`config.mk`:
```
export PLATFORM = ihp-sg13g2
export DESIGN_NAME = alu_core
export DESIGN_NICKNAME = d
export VERILOG_FILES = /design/src/rtl/alu_pkg.sv /design/src/rtl/alu_addsub.sv /design/src/rtl/alu_core.sv
export SDC_FILE = /design/constraint.sdc
export NUM_CORES = 1
export LEC_CHECK = 0
export BUFFER_PORTS_ARGS = -buffer_cell sg13g2_buf_2
export CORE_MARGIN = 20
export CORE_UTILIZATION = 54
export DETAILED_ROUTE_END_ITERATION = 8
export PLACE_DENSITY = 0.83
export SLEW_MARGIN = 0
export SYNTH_ARGS = -nofsm -noshare
export SYNTH_HDL_FRONTEND = slang
export SYNTH_HIERARCHICAL = 1
export SYNTH_SLANG_ARGS = --single-unit
```
`constraint.sdc`:
```
create_clock -name clk -period 3.32 [get_ports clk]
set_clock_uncertainty 0.1 [all_clocks]
set_input_delay 0.996 -clock clk [delete_from_list [all_inputs] [get_ports clk]]
set_output_delay 0.996 -clock clk [all_outputs]
set_load 0.005 [all_outputs]
```
`src/rtl/alu_pkg.sv`:
```
// Shared types for the turtle-cpu ALU: function-select encoding.
package alu_pkg;

    typedef enum logic [2:0] {
        ALU_ADD = 3'b000,
        ALU_SUB = 3'b001,
        ALU_AND = 3'b010,
        ALU_OR  = 3'b011,
        ALU_XOR = 3'b100,
        ALU_NOT = 3'b101,
        ALU_SHL = 3'b110,
        ALU_SHR = 3'b111
    } alu_func_e;

endpackage

```
`src/rtl/alu_addsub.sv`:
```
// Combinational W-bit adder/subtractor producing sum, carry-out and signed overflow.
// Subtraction is a + ~b + 1, so carry=1 means "no borrow".
module alu_addsub
    import alu_pkg::*;
#(
    parameter int DATA_WIDTH = 8
) (
    input  logic [DATA_WIDTH-1:0] i_a,
    input  logic [DATA_WIDTH-1:0] i_b,
    input  logic                  i_sub,
    output logic [DATA_WIDTH-1:0] o_sum,
    output logic                  o_carry,
    output logic                  o_overflow
);

    logic [DATA_WIDTH-1:0] w_b;
    logic [DATA_WIDTH:0]   w_full;

    assign w_b    = i_sub ? ~i_b : i_b;
    assign w_full = {1'b0, i_a} + {1'b0, w_b} + {{DATA_WIDTH{1'b0}}, i_sub};

    assign o_sum   = w_full[DATA_WIDTH-1:0];
    assign o_carry = w_full[DATA_WIDTH];
    // Overflow on the effective operands covers both ADD and SUB with one rule.
    assign o_overflow = (i_a[DATA_WIDTH-1] == w_b[DATA_WIDTH-1]) &&
                        (o_sum[DATA_WIDTH-1] != i_a[DATA_WIDTH-1]);

endmodule

```
`src/rtl/alu_core.sv`:
```
// Registered integer ALU (latency 1) with carry and signed-overflow flags.
// Define ALU_ZERO_FLAG_EN to add the registered zero_flag output.
module alu_core
    import alu_pkg::*;
#(
    parameter int DATA_WIDTH = 8
) (
    input  logic                  clk,
    input  logic                  rst,
    input  logic [DATA_WIDTH-1:0] op_a,
    input  logic [DATA_WIDTH-1:0] op_b,
    input  logic [2:0]            func,
    output logic [DATA_WIDTH-1:0] out,
    output logic                  signed_overflow,
    output logic                  carry_flag
`ifdef ALU_ZERO_FLAG_EN
    ,
    output logic                  zero_flag
`endif
);

    localparam int SHW = $clog2(DATA_WIDTH);

    alu_func_e             w_func;
    logic                  w_sub;
    logic [DATA_WIDTH-1:0] w_sum;
    logic                  w_as_carry;
    logic                  w_as_ovf;
    logic [SHW-1:0]        w_shamt;
    logic [DATA_WIDTH:0]   w_shl;
    logic [DATA_WIDTH:0]   w_shr;
    logic [DATA_WIDTH-1:0] w_res;
    logic                  w_c;
    logic                  w_v;

    logic [DATA_WIDTH-1:0] r_out;
    logic                  r_ovf;
    logic                  r_carry;

    assign w_func = alu_func_e'(func);
    assign w_sub  = (w_func == ALU_SUB);

    alu_addsub #(
        .DATA_WIDTH (DATA_WIDTH)
    ) u_addsub (
        .i_a        (op_a),
        .i_b        (op_b),
        .i_sub      (w_sub),
        .o_sum      (w_sum),
        .o_carry    (w_as_carry),
        .o_overflow (w_as_ovf)
    );

    // One extra bit on each shifter catches the last bit shifted out (0 when n=0).
    assign w_shamt = op_b[SHW-1:0];
    assign w_shl   = {1'b0, op_a} << w_shamt;
    assign w_shr   = {op_a, 1'b0} >> w_shamt;

    always_comb begin
        w_res = '0;
        w_c   = 1'b0;
        w_v   = 1'b0;
        case (w_func)
            ALU_ADD, ALU_SUB: begin
                w_res = w_sum;
                w_c   = w_as_carry;
                w_v   = w_as_ovf;
            end
            ALU_AND: w_res = op_a & op_b;
            ALU_OR:  w_res = op_a | op_b;
            ALU_XOR: w_res = op_a ^ op_b;
            ALU_NOT: w_res = ~op_a;
            ALU_SHL: begin
                w_res = w_shl[DATA_WIDTH-1:0];
                w_c   = w_shl[DATA_WIDTH];
            end
            ALU_SHR: begin
                w_res = w_shr[DATA_WIDTH:1];
                w_c   = w_shr[0];
            end
            default: ;
        endcase
    end

    always_ff @(posedge clk) begin
        if (rst) begin
            r_out   <= '0;
            r_ovf   <= 1'b0;
            r_carry <= 1'b0;
        end else begin
            r_out   <= w_res;
            r_ovf   <= w_v;
            r_carry <= w_c;
        end
    end

    assign out             = r_out;
    assign signed_overflow = r_ovf;
    assign carry_flag      = r_carry;

`ifdef ALU_ZERO_FLAG_EN
    logic r_zero;

    always_ff @(posedge clk) begin
        if (rst) begin
            r_zero <= 1'b0;
        end else begin
            r_zero <= (w_res == '0);
        end
    end

    assign zero_flag = r_zero;
`endif

endmodule

```
==> Implementation_results.wiki <==
{| class="wikitable"
! Metric !! Value
|-
| Number of synthesis warnings || 4
|-
| Buf+Inv Stages, Crit Path || 1
|-
| Cell chain of the critical path || buf_2 > nor2_1 > and2_1 > o21ai_1 > a221oi_1 > a21o_2 > mux2_1 > nor2_1 > xnor2_1 > a22oi_1 > or2_1 > and4_1 > a21oi_1
|-
| Biggest fanout along the worst timing path || 8
|-
| Data arrival time of the critical path || 2.88 ns
|-
| Worst setup path category || input pin to flop
|-
| Flop and latch count out of synthesis || 10
|-
| Pin count of the biggest net entering global routing || 9
|-
| Synthesized instance count || approximately 280
|-
| Post-Place Worst Slack || 0.269 ns
|-
| Dominant delay contributor by cell family on the critical path || compound AO/OA/AOI/OAI gates
|-
| Initial antenna violation count || 0
|-
| Global route total overflow || 0
|-
| Stage delay of the slowest cell on the critical path || 0.30 ns
|-
| Max Transition Viols Final || 0
|-
| Nature of the critical path startpoint || input pin
|-
| # resized after CTS || 0
|-
| Starting density of the core || 56.5%
|-
| Number of setup violations in the final report || 0
|-
| Peak VDD IR || 0.000743 V
|-
| Filler instances || 366
|-
| Category of the worst setup path capture point || flop
|-
| Area of the die || ~15000 um2
|-
| Endpoints failing hold || 0
|-
| Run status || complete, no violations
|-
| Antenna Diode Count || 0
|-
| Placed standard-cell area || 3870 um2
|-
| Setup TNS || 0 ns
|-
| Number of standard cells in the final layout excluding fillers || ~330
|-
| Clock Sink Count || 10
|-
| WP data required || 3.26 ns
|-
| DRC errors left || 0
|-
| Final critical-path setup slack || 0.385 ns
|-
| Antenna viol nets, final || 0
|-
| Most common flop cell mapped by yosys || sg13g2_dfrbpq_1
|-
| Core Area || approximately 6600 um2
|-
| Drt total wl || 7370 um
|-
| Final cell area excluding filler cells || 3910 um2
|-
| Biggest area consumer among synthesized cells || sg13g2_dfrbpq_1
|-
| Cts hold-fix bufs || 0
|-
| Share of the core filled with cells in the final layout || 59.7%
|-
| Post-synthesis instance area || 3700 um2
|-
| Portion of synthesized cell area occupied by the leading cell type || 13.2%
|-
| Pins over their fanout limit || 0
|-
| Max-Cap Viols || 0
|-
| Inst Count DP || ~330
|-
| Dominant cells by area after synthesis || sg13g2_dfrbpq_1 13%, sg13g2_mux2_1 13%, sg13g2_a21oi_1 8.3%, sg13g2_xnor2_1 5.9%, sg13g2_mux4_1 5.1%
|-
| Total iterations of the first detailed-routing run || 4
|-
| Ratio of final minimum period to clock period || 88.4%
|-
| Library cell with the highest instance count after synthesis || sg13g2_a21oi_1
|-
| Per-cell via count in the routed design || 6.53
|-
| Hold crit path type || input pin to flop
|-
| Postcts setup bufs || 0
|-
| Wire length of the first global-routing pass || 12200 um
|-
| Sequential element share of the synthesized area || 13.2%
|-
| Leakage power || 186 nW
|-
| P per Cell Area || 109 nW/um2
|-
| Final Power || ~0.43 mW
|-
| Chip Width || ~120 um
|-
| Worst slew margin relative to its limit || between 80% and 90%
|-
| Cell repeated most along the worst path || sg13g2_nor2_1
|-
| Deepest level of the CTS H-tree || 1
|-
| Worst Max-Slew Pin Slew || 0.297 ns
|-
| Total CTS buffers || 3
|-
| IO Pins || 31
|-
| Area grow syn2layout || 5.74%
|-
| Number of different library cells in the post-synthesis netlist || 36
|-
| Die height || 123 um
|-
| Clock-pin transition on the worst setup and hold timing paths || approximately 0.040 ns
|-
| Number of rows in the core area || 21
|-
| Via count || 2141
|-
| Routed wire length per instance || 22.5 um
|-
| Count of input and output buffers || 30
|-
| HPWL after detailed placement || 6160 um
|-
| Number of buffers on the longest clock path || 2
|-
| Number of nets at the end of the flow || 351
|-
| Layout cell share with drive strength beyond 1 || 11.6%
|-
| Inserted tap cell count || 0
|-
| Last weighted congestion value of the routability-driven placer || 0.508
|-
| RSZ-0062 raised after global routing || no
|-
| Slowest stage cell on the critical path || sg13g2_a221oi_1
|-
| Clock tree from TritonCTS || done
|-
| Time the worst path needs with I/O delays and setup || just under 3 ns
|-
| Count of routing violations after the opening detailed-route iteration || 130
|-
| Clock root buffer || sg13g2_buf_4
|-
| Achievable frequency || 341 MHz
|-
| Overall global routing resource usage || 6.58%
|-
| Hold slack || 0.857 ns
|-
| Post-synth top cells || 34 x sg13g2_a21oi_1, 27 x sg13g2_mux2_1, 21 x sg13g2_o21ai_1
|-
| Via count of the first global-routing pass || 2055
|-
| Mean cell area of the mapped netlist || 13.4 um2
|}
## cells in the final DEF (no fill, tap or decap), types with 3 or more instances in the layout
master and n:
sg13g2_xnor2_1 15, sg13g2_mux4_1 5, sg13g2_nand2b_1 6, sg13g2_buf_1 32
sg13g2_mux2_1 27, sg13g2_and4_1 3, sg13g2_inv_1 11, sg13g2_nor2_1 17
sg13g2_nand2_1 15, sg13g2_nor2b_1 13, sg13g2_nand3_1 6, sg13g2_dfrbpq_1 10
sg13g2_a22oi_1 12, sg13g2_xor2_1 10, sg13g2_and3_1 5, sg13g2_buf_2 30
sg13g2_nor3_1 3, sg13g2_and2_1 8, sg13g2_a21oi_1 34, sg13g2_a21o_1 5
sg13g2_buf_4 3, sg13g2_tiehi 10, sg13g2_a221oi_1 10, sg13g2_or2_1 5
sg13g2_o21ai_1 21
## metal layers
metal	GRT usage, %	up-vias	wire, um
Metal2	18.4	961	3900
Metal4	0	0	436
Metal1	-	1099	-
Metal5	0	-	0
Metal3	9.16	81	3030
## cell families (layout without fill, tap and decap cells)
group / count (synthesis) / in the layout / synth area share [%]
mux: 33 / 33 / 18.9
compound gates: 83 / 83 / 23.0
buf+inv: 35 / 77 / 12.7
other cells: 1 / 10 / 0.196
simple gates: 90 / 90 / 22.1
xor+xnor: 25 / 25 / 9.81
flops: 10 / 10 / 13.2
## power by group
part | switching (mW) | internal, mW
Clock | 0.0221 | 0.0330
Sequential | 0.00134 | 0.176
Combinational | 0.0993 | 0.0936
Total | 0.123 | 0.303
## final cells by class
type | instances | area (um2) | share of cell area [%]
clock buffers | 3 | 43.5 | 1.11
multi-input cells | 231 | 2730 | 69.8
tie cells | 10 | 72.6 | 1.85
repair buffers | 62 | 504 | 12.9
inverters | 12 | 70.8 | 1.81
flip-flops and latches | 10 | 490 | 12.5
## registers in the layout (all words and copies together), names as in the netlist
register and flops:
carry_flag 1, signed_overflow 1, out 8
## final timing paths
kind | start | endpoint | slack [ns] | depth (start not counted)
setup / recovery | func[2] | out[4]$_SDFF_PP0_ | 0.39 | 13
hold / removal | rst | out[3]$_SDFF_PP0_ | 0.86 | 2
Power figures use the tool's default switching activity.
